### src/rtl/conv_accumulator_if.sv
// Handshake bundle for conv_accumulator: CSA beat input side and saturated result side.
interface conv_accumulator_if #(
    parameter int unsigned W  = 4,
    parameter int unsigned E  = 3,
    parameter int unsigned OW = 8
);
    logic          i_valid;
    logic          o_ready;
    logic [W+E-1:0] i_sum;
    logic          i_cout;
    logic [OW-1:0] i_bias;
    logic          o_valid;
    logic          i_ready;
    logic [OW-1:0] o_data;
    logic          o_sat;

    modport master (
        output i_valid, i_sum, i_cout, i_bias, i_ready,
        input  o_ready, o_valid, o_data, o_sat
    );

    modport slave (
        input  i_valid, i_sum, i_cout, i_bias, i_ready,
        output o_ready, o_valid, o_data, o_sat
    );
endinterface

### src/rtl/conv_accumulator.sv
// Sums C unsigned CSA beats per group, adds a per-group bias and emits a saturated result.
module conv_accumulator #(
    parameter int unsigned W  = 4,
    parameter int unsigned E  = 3,
    parameter int unsigned C  = 4,
    parameter int unsigned OW = 8
) (
    input  logic              clk,
    input  logic              rst,
    conv_accumulator_if.slave bus
);
    localparam int unsigned IW = W + E + 1;
    localparam int unsigned AW = IW + $clog2(C) + 1;
    localparam int unsigned CW = (C > 1) ? $clog2(C) : 1;
    localparam logic [CW-1:0] LastCnt = CW'(C - 1);

    typedef enum logic [1:0] {StAcc, StAdd, StOut} state_t;

    state_t        r_state;
    state_t        w_state_nxt;
    logic [CW-1:0] r_cnt;
    logic [AW-1:0] r_acc;
    logic [OW-1:0] r_bias;
    logic          r_valid;
    logic [OW-1:0] r_data;
    logic          r_sat;

    logic          w_ready;
    logic          w_accept;
    logic          w_last;
    logic [IW-1:0] w_beat;
    logic          w_sat;

    assign w_beat   = {bus.i_cout, bus.i_sum};
    assign w_accept = bus.i_valid && w_ready;
    assign w_last   = (r_cnt == LastCnt);
    // Anything above the low OW bits means the result does not fit.
    assign w_sat    = (r_acc >> OW) != '0;

    always_comb begin
        w_state_nxt = r_state;
        w_ready     = 1'b0;
        case (r_state)
            StAcc: begin
                w_ready = 1'b1;
                if (w_accept && w_last) begin
                    w_state_nxt = StAdd;
                end
            end
            StAdd: w_state_nxt = StOut;
            StOut: begin
                if (r_valid && bus.i_ready) begin
                    w_state_nxt = StAcc;
                end
            end
            default: w_state_nxt = StAcc;
        endcase
    end

    always_ff @(posedge clk) begin
        if (rst) begin
            r_state <= StAcc;
            r_cnt   <= '0;
            r_acc   <= '0;
            r_bias  <= '0;
            r_valid <= 1'b0;
            r_data  <= '0;
            r_sat   <= 1'b0;
        end else begin
            r_state <= w_state_nxt;
            if (w_accept) begin
                if (r_cnt == '0) begin
                    r_acc  <= AW'(w_beat);
                    r_bias <= bus.i_bias;
                end else begin
                    r_acc <= r_acc + AW'(w_beat);
                end
                r_cnt <= w_last ? '0 : r_cnt + CW'(1);
            end
            if (r_state == StAdd) begin
                r_acc <= r_acc + AW'(r_bias);
            end
            // First OUT cycle registers the clipped result; it then holds until taken.
            if (r_state == StOut) begin
                if (!r_valid) begin
                    r_valid <= 1'b1;
                    r_data  <= w_sat ? {OW{1'b1}} : OW'(r_acc);
                    r_sat   <= w_sat;
                end else if (bus.i_ready) begin
                    r_valid <= 1'b0;
                end
            end
        end
    end

    assign bus.o_ready = w_ready;
    assign bus.o_valid = r_valid;
    assign bus.o_data  = r_data;
    assign bus.o_sat   = r_sat;
endmodule

### src/flat_wrapper.sv
// flat-port wrapper written by rule: the top's interface ports become plain ports
module conv_accumulator_flat 
#(
    parameter int unsigned W  = 4,
    parameter int unsigned E  = 3,
    parameter int unsigned C  = 4,
    parameter int unsigned OW = 8
)
  (clk, rst, bus_i_valid, bus_i_sum, bus_i_cout, bus_i_bias, bus_i_ready, bus_o_ready, bus_o_valid, bus_o_data, bus_o_sat);
  conv_accumulator_if #(.W(W), .E(E), .OW(OW)) bus_i ();
  input  logic clk;
  input  logic rst;
  input wire logic [$bits(bus_i.i_valid)-1:0] bus_i_valid;
  input wire logic [$bits(bus_i.i_sum)-1:0] bus_i_sum;
  input wire logic [$bits(bus_i.i_cout)-1:0] bus_i_cout;
  input wire logic [$bits(bus_i.i_bias)-1:0] bus_i_bias;
  input wire logic [$bits(bus_i.i_ready)-1:0] bus_i_ready;
  output wire logic [$bits(bus_i.o_ready)-1:0] bus_o_ready;
  output wire logic [$bits(bus_i.o_valid)-1:0] bus_o_valid;
  output wire logic [$bits(bus_i.o_data)-1:0] bus_o_data;
  output wire logic [$bits(bus_i.o_sat)-1:0] bus_o_sat;
  assign bus_i.i_valid = bus_i_valid;
  assign bus_i.i_sum = bus_i_sum;
  assign bus_i.i_cout = bus_i_cout;
  assign bus_i.i_bias = bus_i_bias;
  assign bus_i.i_ready = bus_i_ready;
  assign bus_o_ready = bus_i.o_ready;
  assign bus_o_valid = bus_i.o_valid;
  assign bus_o_data = bus_i.o_data;
  assign bus_o_sat = bus_i.o_sat;
  conv_accumulator #(.W(W), .E(E), .C(C), .OW(OW)) u_core (.clk(clk), .rst(rst), .bus(bus_i));
endmodule
### config.mk
export PLATFORM = asap7
export DESIGN_NAME = conv_accumulator_flat
export DESIGN_NICKNAME = d
export VERILOG_FILES = /design/src/rtl/conv_accumulator_if.sv /design/src/rtl/conv_accumulator.sv /design/src/flat_wrapper.sv
export SDC_FILE = /design/constraint.sdc
export NUM_CORES = 1
export LEC_CHECK = 0
export ABC_AREA = 1
export ABC_CLOCK_PERIOD_IN_PS = 410
export CORE_UTILIZATION = 31
export CORNER = BC
export CTS_BUF_LIST = BUFx8_ASAP7_75t_R
export DETAILED_ROUTE_END_ITERATION = 8
export DONT_BUFFER_PORTS = 1
export PLACE_DENSITY_LB_ADDON = 0.08
export SLEW_MARGIN = 30
export SYNTH_ARGS = -nofsm -noshare
export SYNTH_HDL_FRONTEND = slang
export SYNTH_SLANG_ARGS = --single-unit
### constraint.sdc
# times in ps, capacitances in fF
create_clock -name clk -period 410 [get_ports clk]
set_input_delay 61.5 -clock clk [delete_from_list [all_inputs] [get_ports clk]]
set_output_delay 61.5 -clock clk [all_outputs]
set_load 0.5 [all_outputs]
==> run summary, run 1 <==
The number of setup violations in the final report came out at 0. After detailed routing, the number of remaining DRC violations is 0. The number of failing hold endpoints at the final stage came out at 0. Summed over all instances, the cell type with the most area after synthesis is DFFHQNx1_ASAP7_75t_R. The net switching power of the design is 127 µW.

The achievable clock frequency is 4010 MHz. The required time of the critical path came out at 438 ps. The synthesized netlist contains 30 unique library cells. During I/O placement, the number of pins put on the boundary was 31. The number of buffers inserted to repair setup after CTS came out at 0. The number of nets in the synthesized netlist came out at 352.

The area added between synthesis and finish is 7.29%. The floorplan die height came out at 13.0 µm. The number of hold buffers added after CTS is 0. The kind of start point of the critical path is a flop. For the pin with the worst max-slew slack, the measured transition is 104 ps. The slowest stage of the critical path is the DFFHQNx1_ASAP7_75t_R cell.

The floorplan step defined a die boundary enclosing 168 µm². Dividing the synthesized area by the synthesized cell count gives 0.114 µm². The depth of the CTS H-tree is 2.

The tool flagged a number of max-cap violations equal to 0. The CTS root buffer is BUFx8_ASAP7_75t_R. The cell area after synthesis came out at 37.4 µm². The initial detailed-routing violation count is 34.

The placed instances occupy a cell area of 39.1 µm². The flow ran to the end, and the final reports show no timing, DRC or antenna violations. The arrival time at the worst endpoint is 277 ps. The clock net sink count came out at 33. The routed layout has 2,473 vias.

The number of standard-cell rows in the floorplan came out at 40. The net count of the finished layout is 351. The sequential area share after synthesis is 25.8%. The half-perimeter wire length after detailed placement came out at 602 µm. In the routed layout, each cell is associated on average with a via count of 6.06. The detailed-route wire length came out at 753 µm.

The area share of the leading cell type in the synthesized netlist came out at 25.8%. The finished layout holds 408 standard cells, fillers aside. In the final timing run, aggregate negative setup slack is 0 ps. The number of CTS-inserted buffers came out at 5.

The highest ir drop seen on vdd is 2.37 mV. Before antenna repair, the detailed router went through 3 iterations. The min-delay analysis places its worst path in the category in2reg. The detailed-route wire length per cell came out at 1.85 µm. The layout cell share with drive strength beyond 1 came out at 26.2%. The die is 13.0 µm wide.

The total of cells resized after clock tree synthesis is 0. The most common cell in the synthesized netlist is INVx1_ASAP7_75t_R. The worst-skew pair later-pin latency came out at 36 ps. The first global-routing pass estimated 1.23 mm of wire.

The type of destination of the critical path is a flop. The total count of max-transition violations in the final report was 0. The post-route antenna net violation count is 0. During placement, the flow inserted port buffers numbering 0. The via count of the first global-routing pass came out at 2,404.

In this run, the combinational gates consume 32.6% of the power. The part of the total power dissipated in the clock network is 28.0%. The proportion of register bits with asynchronous set or reset after synthesis came out at 0%. In the synthesized netlist, the number of instances is 329. The TritonCTS clock tree is built. Traced cell by cell, the critical path runs through INVx1 > FAx1 > INVx1 > FAx1 > OR3x2 > NAND2x1 > XNOR2x2 > NAND2x1 > AOI21x1 > AOI21x1.

By area the synthesized netlist is led by DFFHQNx1_ASAP7_75t_R (26%), AO21x1_ASAP7_75t_R (8.7%), NAND2x1_ASAP7_75t_R (8.4%). The cell leakage power came out at 0.0250 µW. The number of synthesized register bits is 33. The most used flip-flop cell after synthesis is DFFHQNx1_ASAP7_75t_R. The internal power of the cells came out at 245 µW. Net switching is 34.2% of the power. The relative max-transition margin came out at 67.4%.

The setup skew after layout came out at 1.98 ps. The count of yosys warnings during synthesis came out at 1. The maximum cell stage delay along the critical path came out at 46 ps. The pin count of the biggest net entering global routing is 22.

The routability-driven placement congestion ratio is 0.513. The maximum fanout along the worst path is 4. The cell count after placement came out at 401.

The finished cells cover 40.1 µm². The global-route usage over all layers is 5.86%. The maximum root-to-sink buffer count came out at 2. By count the netlist is led by INVx1_ASAP7_75t_R (47), AO21x1_ASAP7_75t_R (37), NAND2x1_ASAP7_75t_R (36), DFFHQNx1_ASAP7_75t_R (33). The type of the worst setup path is reg2reg. Once the floorplan was initialized, standard cells occupied 31.7% of the core. The relative contribution of sequential cells to total power came out at 39.4%. Setup repair after global routing left no endpoint under its margin.

The final clock period utilization by the worst path came out at 60.8%. Global routing finished with a remaining overflow of 0. Clock-pin slew was measured on the worst setup and hold paths at 12 ps. The antenna diode count came out at 0. Subtracting the final worst setup slack from the clock period gives 249 ps.

After floorplanning, the core was sized to cover 118 µm². Power spread over the standard cell area amounts to 9270 mW/mm².
metrics by stage:
stage	total power (µW)	hold slack (ps)	worst slack [ps]	utilization, %
after floorplan	263	41.1	167	-
after global placement	272	43.1	159	33.2
after detailed placement	272	43.0	156	33.2
after CTS	375	20.5	161	34.0
after global routing	386	19.5	151	34.0
final	372	19.9	161	34.0
final cells by class:
cell class | instances | area [µm²]
Clock buffer | 5 | 0.875
Clock inverter | 2 | 0.131
Fill cell | 590 | 77.7
Inverter | 55 | 2.57
Multi-Input combinational cell | 233 | 24.6
Sequential cell | 33 | 9.62
Tap cell | 80 | 2.33
layout by cell type, fill, tap and decap left out, types with 7 or more instances in the layout:
master and instances:
OA21x2_ASAP7_75t_R 24, OAI21x1_ASAP7_75t_R 16, AO21x1_ASAP7_75t_R 37, NAND2x1_ASAP7_75t_R 36, NOR2x1_ASAP7_75t_R 24, DFFHQNx1_ASAP7_75t_R 33, INVx1_ASAP7_75t_R 47, AND2x2_ASAP7_75t_R 9
AND3x1_ASAP7_75t_R 14, INVx2_ASAP7_75t_R 7, OA211x2_ASAP7_75t_R 9, AOI21x1_ASAP7_75t_R 23
power groups by stage:
| stage | clock (µW) | combinational, µW | sequential, µW |
|---|---|---|---|
| after global routing | 110 | 128 | 147 |
| final | 104 | 121 | 146 |
| after floorplan | 0 | 115 | 148 |
| after CTS | 106 | 122 | 147 |
| after global placement | 0 | 122 | 150 |
| after detailed placement | 0 | 122 | 150 |
cell families (layout without fill, tap and decap cells):
group           count (synthesis)  count (layout)  share of synthesized area (%)
buf+inv                        63              62                           8.51
xor+xnor                       12              12                           5.15
compound gates                113             113                           32.0
fa+ha+maj                       5               5                           2.34
flops                          33              33                           25.8
simple gates                  103             103                           26.2
path summary, 6_finish.rpt:
kind,start,endpoint,slack [ps],depth (start not counted)
setup / recovery,u_core.r_acc[1],u_core.r_acc[5],161,10
hold / removal,rst,u_core.r_cnt[1],20,1
setup reg to reg,u_core.r_acc[1],u_core.r_acc[5],161,10
hold reg to reg,u_core.r_cnt[1],u_core.r_cnt[1],43,1
registers in the layout, summed over array words and instances, names as in the netlist:
register / count
u_core.r_bias: 8
u_core.bus.o_data: 8
u_core.r_state: 2
u_core.bus.o_sat: 1
u_core.bus.o_valid: 1
u_core.r_acc: 11
u_core.r_cnt: 2
worst max-delay path, delay by kind of cell, from the launching register on:
family	cells	cell delay, ps
fa+ha+maj	2	51
compound gates	2	20
buf+inv	2	47
simple gates	3	49
xor+xnor	1	26
flops	1	46
routing by layer:
metal  up-vias  wire length [µm]  part of all wire, %  GRT usage (%)
M1        1065                 -                    -              -
M2        1312               360                   48           15.0
M3          74               322                   43           10.2
M4          22                38                  5.0           1.77
M5           0                32                  4.2           1.98
M6           0                 0                    0              0
M7           -                 0                    0              0
Power figures use the tool's default switching activity.
==> run 2, diff against run 1 <==
ABC_AREA = 0   (was 1)
ABC_CLOCK_PERIOD_IN_PS = 230   (was 410)
clock period = 230 ps   (was 410 ps; I/O delays follow)
==> run summary, run 2 <==
The maximum root-to-sink buffer count came to 2 (unchanged). The detailed-route wire length is 786 µm (+4.4%). The via count of the first global-routing pass is 2,397 (-0.29%). The post-layout utilization of the core is 37.0% (+3.0 points). The switching share of total power is 29.0% (-5.1 points). The total count of max-transition violations in the final report was 0 (unchanged).

The synthesized area per cell came to 0.123 µm² (+8.4%). STA classifies the critical path endpoint as a flop. The tree is rooted in a BUFx8_ASAP7_75t_R.

The die outline width is 12.8 µm (-1.5%). The number of standard-cell rows in the floorplan is 39 (-2.5%). The number of instances on the worst hold path is 2 (+1). The setup slack at placement came out at -28.9 ps (-185 ps). The worst-skew pair later-pin latency is 37 ps (about the same). Setup repair after global routing could not meet its margin everywhere. The layout cell share with drive strength beyond 1 came out at 46.0% (+20 points). The worst setup path is launched from a flop. The max capacitance violation total is 0 (unchanged). The post-synthesis cell type with the largest combined area is DFFHQNx1_ASAP7_75t_R. Sorting the synthesized cells by how often they occur yields INVx1_ASAP7_75t_R (35), DFFHQNx1_ASAP7_75t_R (33), AND2x2_ASAP7_75t_R (24), AO21x1_ASAP7_75t_R (23), NAND2x1_ASAP7_75t_R (19). The clock net sink count is 33 (unchanged). The relative max-transition margin is 69.9% (+2.4 points). The number of synthesized register bits came out at 33 (unchanged).

The sequential area share after synthesis came out at 26.7% (+0.93 points). Leaving out fill and tap cells, the most frequent cell in the layout is BUFx3_ASAP7_75t_R. The register with the highest flop count is u_core.r_acc. The post-route antenna net violation count came to 0 (unchanged). The number of top-level pins is 31 (unchanged). The worst hold path belongs to the class in2reg. Among all cell types in the netlist, the one instantiated most often is INVx1_ASAP7_75t_R. The via density per instance came out at 6.36 (+4.9%). The global-route track usage on M4 came out at 2.26% (+0.49 points). The M3 routing resource usage after global routing came to 11.9% (+1.8 points).

The maximum cell stage delay along the critical path was 38 ps (-9 ps). The post-synthesis instance total came out at 293 (-11%). The global-route wire length before repair is 1.23 mm (about the same). The setup skew after layout is 2.02 ps (+0.0396 ps).

The effective utilization at floorplan is 31.9% (+0.16 points). The run finished, with violations left. The highest ir drop seen on vdd is 6.43 mV (+170%).

The power per cell area came out at 16,700 mW/mm² (+80%). The number of nets in the synthesized netlist came out at 316 (-10%). The internal power of the cells came out at 496 µW (+100%).

Yosys attributes the largest share of cell area to DFFHQNx1_ASAP7_75t_R (27%), XNOR2x2_ASAP7_75t_R (7.1%), AND2x2_ASAP7_75t_R (5.8%). The global-route usage over all layers came out at 6.12% (+0.26 points). The arrival time at the worst endpoint is 278 ps (about the same). The number of failing hold endpoints at the final stage came out at 0 (unchanged). The relative contribution of sequential cells to total power came out at 36.5% (-2.9 points).

The required time of the critical path is 256 ps (-182 ps). The number of unique standard cell types used by synthesis is 36 (+20%). TritonCTS built the clock tree.

The routability-driven placement congestion ratio is 0.536 (+4.6%). The total die area is 163 µm² (-3.0%). The final clock period utilization by the worst path is 110% (+49 points). The worst-margin pin slew came out at 96.4 ps (-7.79 ps). The half-perimeter wire length after detailed placement came to 605 µm (+0.58%). The area share of the leading cell type in the synthesized netlist came to 26.7% (+0.93 points). The cell family contributing the most delay on the critical path is adder cells.

The buffers plus inverters on the worst setup path is 3 (+1). The library cells used most frequently in the layout, excluding fill and tap cells, are BUFx3_ASAP7_75t_R (38), INVx1_ASAP7_75t_R (35), DFFHQNx1_ASAP7_75t_R (33), AND2x2_ASAP7_75t_R (24), AO21x1_ASAP7_75t_R (22). The cell depth of the worst setup path is 12 (+2). The library cell contributing the largest single delay on the critical path is DFFHQNx1_ASAP7_75t_R.

The total overflow reported by the global router is 0 (unchanged). The detailed-route wire length per cell came to 1.95 µm (+5.4%). The worst reg-to-reg path cell count is 12 (+2).

The net switching power of the design is 203 µW (+60%). The layer flagged by global routing as most heavily used is M2. The most numerous cell type found on the critical path is INVx1_ASAP7_75t_R.

The count of yosys warnings during synthesis is 1 (unchanged). The M2 global-route usage is 13.7% (-1.3 points). The most used flip-flop cell after synthesis is DFFHQNx1_ASAP7_75t_R. The area added between synthesis and finish came out at 16.1%. The maximum fanout along the worst path is 2 (-2).

The pin count of the biggest net entering global routing is 16 (-27%). The achievable clock frequency is 3970 MHz (-1.1%). The first-pass iteration count of the detailed router is 3 (unchanged). The area of the core region is 113 µm² (-3.9%). The number of setup violations in the final report came out at 6 (+6).

The number of CTS-inserted buffers came out at 5 (unchanged). The floorplan die height came out at 12.8 µm (-1.5%). Walking the worst path, the cells encountered are INVx1 > AND2x2 > FAx1 > INVx1 > FAx1 > INVx1 > MAJx2 > AO221x1 > AND3x1 > OA21x2 > XNOR2x2 > AOI221x1. The checks that failed: setup timing. The total number of vias is 2,569 (+3.9%). The depth of the CTS H-tree was 2 (unchanged).

The post-route DRC violation count is 0 (unchanged). The cell area after synthesis came out at 36.1 µm² (-3.5%). The clock transition time at the flip-flop clock pins of the worst setup and hold paths is 12 ps (about the same).

The number of port buffers came to 0 (unchanged). The count of nets after finishing came out at 348 (-0.85%). The initial detailed-routing violation count came to 45 (+32%). The number of flip-flops under the largest register name is 11 (unchanged). The cell leakage power came out at 0.0293 µW (+17%).

The combinational share of power came out at 33.9% (+1.3 points). The antenna diode count is 0 (unchanged). The proportion of register bits with asynchronous set or reset after synthesis came out at 0% (unchanged).

The final worst slack came out at -22.1 ps (-183 ps). The part of the total power dissipated in the clock network is 29.5% (+1.5 points). The time the worst path needs with I/O delays and setup came out at 252 ps (+2.70 ps).

The worst setup path is of the reg2reg kind.
run 2: cell types whose count changed after synthesis, sizes merged, moves of 13 or more:
cell,before,now
AND2,9,24
INV,55,35
NOR2,27,8
AO21,38,23
OAI21,16,3
NAND2,40,19
XNOR2,6,19
run 2: per-layer routing:
layer  share of wire, %  vias to the layer above  wire [µm]
M7                    0                        -          0
M6                    0                        0          0
M5                  3.1                        0         24
M4                  6.4                       24         50
M3                   47                       79        370
M2                   44                     1411        342
M1                    -                     1055          -
run 2: per-stage QoR:
stage	power [µW]	TNS, ps	std cells	hold WS, ps	area, µm²
2_1_floorplan	456	-93.6	293	45.6	36.1
3_3_place_gp	493	-100	388	30.7	40.0
3_5_place_dp	493	-105	388	30.7	40.0
4_1_cts	704	-76.7	401	3.33	41.6
5_1_grt	723	-134	404	4.00	41.9
6_report	699	-74.0	404	4.89	41.9
run 2: worst paths after layout:
kind | endpoint | slack (ps) | start
hold reg to reg | u_core.bus.o_data[1] | 48 | u_core.bus.o_data[1]
hold / removal | u_core.r_acc[7] | 5 | rst
setup / recovery | u_core.r_acc[7] | -22 | u_core.r_acc[0]
setup reg to reg | u_core.r_acc[7] | -22 | u_core.r_acc[0]
run 2: layout make-up:
type	instances	area, µm²
clock buffers	6	1.05
clock inverters	2	0.117
fillers	579	71.3
inverters	35	1.55
multi-input cells	206	23.2
flip-flops and latches	33	9.62
well taps	78	2.27
repair buffers	44	4.05
run 2: cell families after synthesis:
| logic type | synth area share, % |
|---|---|
| AO/OA/AOI/OAI | 28.8 |
| XOR/XNOR | 10.3 |
| adder cells (fa/ha/maj) | 5.70 |
| buffers and inverters | 8.97 |
| flip-flops | 26.7 |
| AND/OR/NAND/NOR | 19.5 |
run 2: power groups by stage:
stage	clock (µW)	combinational, µW	sequential (µW)
3_5_place_dp	0	231	262
3_3_place_gp	0	231	262
4_1_cts	211	237	256
6_report	206	237	255
2_1_floorplan	0	199	257
5_1_grt	218	248	257
run 2: timing repair:
action | in CTS | in global routing
hold endpoints to repair | 12 | 0
gates cloned | 0 | 0
setup endpoints to repair | 5 | 8
hold buffers | 2 | 0
resized for setup | 0 | 2
pin swaps | 10 | 16
setup buffers | 3 | 3
==> run 3, diff against run 2 <==
ABC_CLOCK_PERIOD_IN_PS = 200   (was 230)
GPL_TIMING_DRIVEN = 0   (was not set)
clock period = 200 ps   (was 230 ps; I/O delays follow)
==> run summary, run 3 (synthesized netlist as in run 2, its figures left out) <==
The total number of vias is 2,512 (-2.2%). The clock net sink count came out at 33 (unchanged). The worst reg-to-reg path cell count was 12 (unchanged). The internal power of the cells came out at 531 µW (+7.0%). The setup skew after layout came out at 2.54 ps (+0.515 ps). From synthesis to final layout, the design area changed by 11.3%. The total negative slack for setup checks is -361 ps (-287 ps). The layout cell share with drive strength beyond 1 is 45.0% (-1.1 points).

The post-route DRC violation count came out at 0 (unchanged). The global-route wire length before repair came out at 1.20 mm (-2.2%). The launching element of the worst setup path is u_core.r_acc[0]. The maximum root-to-sink buffer count came out at 2 (unchanged).

The worst setup path is captured at a flop. The number of top-level pins is 31 (unchanged). The max capacitance violation total came to 0 (unchanged). The depth of the CTS H-tree came out at 2 (unchanged). The routability-driven placement congestion ratio was 0.537 (about the same). The switching share of total power was 30.3% (+1.2 points). The final worst slack came to -55.2 ps (-33.1 ps). The required time of the critical path came to 226 ps (-30 ps).

The CTS root buffer is BUFx8_ASAP7_75t_R. The antenna diode count came to 0 (unchanged). The library cell used most frequently in the layout, excluding fill and tap cells, is INVx1_ASAP7_75t_R. The total die area was 163 µm² (unchanged). The count of nets after finishing is 329 (-5.5%). The highest ir drop seen on vdd is 4.92 mV (-23%). The relative max-transition margin was 84.8% (+15 points). The global-route usage over all layers came to 5.94% (-0.19 points). The total count of max-transition violations in the final report is 0 (unchanged). The count of filler cells inserted in the layout is 583 (+0.69%). The worst-skew pair later-pin latency came out at 37 ps (about the same). The via count of the first global-routing pass is 2,330 (-2.8%). The maximum cell stage delay along the critical path is 44 ps (+6 ps).

The register with the highest flop count is u_core.r_acc. The number of standard-cell rows in the floorplan came out at 39 (unchanged). The number of CTS-inserted buffers is 5 (unchanged). In this run the critical register-to-register path is captured at u_core.r_acc[7]. The startpoint identified for the worst register-to-register timing path is u_core.r_acc[0].

The area after detailed placement came to 38.4 µm² (-4.0%). In the layout the commonest cells are INVx1_ASAP7_75t_R (33), DFFHQNx1_ASAP7_75t_R (31), AND2x2_ASAP7_75t_R (23), AO21x1_ASAP7_75t_R (22). The achievable clock frequency came out at 3920 MHz (-1.2%). The critical path is of the reg2reg type. The via density per instance is 6.52 (+2.6%).

TritonCTS built the clock tree. The total overflow reported by the global router was 0 (unchanged). The arrival time at the worst endpoint is 281 ps (+3 ps). The pin count of the biggest net entering global routing is 11 (-5).

The detailed-route wire length per cell came out at 2.06 µm (+6.1%). The worst hold path belongs to the class in2reg. The number of port buffers is 0 (unchanged). The effective utilization at floorplan came out at 31.9% (unchanged). The cell leakage power came out at 0.0270 µW (-7.8%). The number of hold buffers added after CTS came out at 0 (-2). The relative contribution of sequential cells to total power was 38.1% (+1.6 points). The maximum fanout along the worst path came to 2 (unchanged).

The half-perimeter wire length after detailed placement is 596 µm (-1.6%). The number of flip-flops under the largest register name is 11 (unchanged). The part of the total power dissipated in the clock network is 28.2% (-1.3 points). The critical path ends at u_core.r_acc[7]. The die outline width came out at 12.8 µm (unchanged). The final design area excluding fillers came to 40.1 µm² (-4.2%). The worst-margin pin slew is 48.6 ps (-47.8 ps). On the critical path, the stage with the largest delay is an instance of DFFHQNx2_ASAP7_75t_R.

The first-pass iteration count of the detailed router came to 2 (-1). The number of setup violations in the final report was 9 (+3). STA classifies the critical path startpoint as a flop. The detailed-route wire length is 795 µm (+1.1%).

The run finished, with violations left. Setup repair after global routing could not meet its margin everywhere. The post-route antenna net violation count is 0 (unchanged). The clock transition time at the flip-flop clock pins of the worst setup and hold paths came to 13 ps (+2 ps). The floorplan die height is 12.8 µm (unchanged). The power per cell area was 19,000 mW/mm² (+14%).

The initial detailed-routing violation count came to 78 (+73%). The number of failing hold endpoints at the final stage came to 0 (unchanged). The time the worst path needs with I/O delays and setup came out at 255 ps (+3.08 ps). The combinational share of power came out at 33.6% (-0.3 points).

The critical path goes through INVx2 > AND2x4 > FAx1 > INVx1 > FAx1 > INVx1 > MAJx2 > AO221x1 > AND3x1 > OA21x2 > XNOR2x2 > AOI221x1. The final clock period utilization by the worst path is 128% (+18 points). The net switching power of the design came out at 230 µW (+14%). The internal reg-to-reg setup slack is -55 ps (-33 ps).

The checks that failed: setup timing. The area of the core region came to 113 µm² (unchanged).
## run 3: repair_timing
| item | in CTS | in global routing |
|---|---|---|
| hold endpoints to repair | 0 | 0 |
| pin swaps | 16 | 1 |
| setup buffers | 5 | 1 |
| gates resized for setup | 4 | 4 |
| endpoints found under the setup margin | 9 | 12 |
## run 3: per-layer routing
metal  GRT usage [%]  part of all wire [%]  wire length (µm)  vias up
M1                 -                     -                 -     1014
M2              13.7                    43               338     1373
M3              11.8                    48               383      101
M4              1.85                   6.4                51       24
M5              1.53                   2.8                22        0
M6                 0                     0                 0        0
M7                 0                     0                 0        -
## run 3: layout make-up
type / count / area, µm² / area share (%)
Buffer: 19 / 1.71 / 4.25
Sequential cell: 33 / 9.65 / 24.0
Clock buffer: 5 / 0.875 / 2.18
Timing Repair Buffer: 6 / 0.525 / 1.31
Clock inverter: 3 / 0.160 / 0.400
Inverter: 35 / 1.57 / 3.92
Multi-Input combinational cell: 206 / 23.4 / 58.2
Tap cell: 78 / 2.27 / 5.67
## run 3: how the worst min path moves through the flow
stage,start,end,slack (ps),cells after the start
2_1_floorplan,bus_i_bias[0],u_core.r_bias[0],41,1
3_3_place_gp,bus_i_bias[7],u_core.r_bias[7],41,1
3_5_place_dp,bus_i_bias[3],u_core.r_bias[3],41,1
4_1_cts,bus_i_bias[6],u_core.r_bias[6],2,1
5_1_grt,bus_i_bias[6],u_core.r_bias[6],0.6,1
6_report,bus_i_bias[6],u_core.r_bias[6],1,1
## run 3: worst max-delay path, delay by kind of cell, from the launching register on
family                     cells  cell delay [ps]
adders and majority gates      3               56
DFF                            1               44
buffers and inverters          3               35
xor gates and xnor gates       1               25
AOI/OAI and AO/OA              3               51
and+or+nand+nor                2               34
## run 3: stage by stage
step	worst slack, ps	utilization, %	hold slack, ps	power (µW)	cells
after floorplan	-61.5	-	41.1	525	293
after global placement	-84.2	33.9	41.1	547	371
after detailed placement	-83.1	33.9	41.2	548	371
after CTS	-57.5	35.3	1.65	766	384
after global routing	-65.5	35.5	0.638	784	385
final	-55.2	35.5	1.08	761	385
## run 3: power by group through the flow
stage / Combinational, µW / Clock [µW] / Sequential [µW]
after global placement: 249 / 0 / 298
after global routing: 268 / 225 / 291
after detailed placement: 250 / 0 / 298
after CTS: 257 / 218 / 290
final: 256 / 215 / 290
after floorplan: 229 / 0 / 296
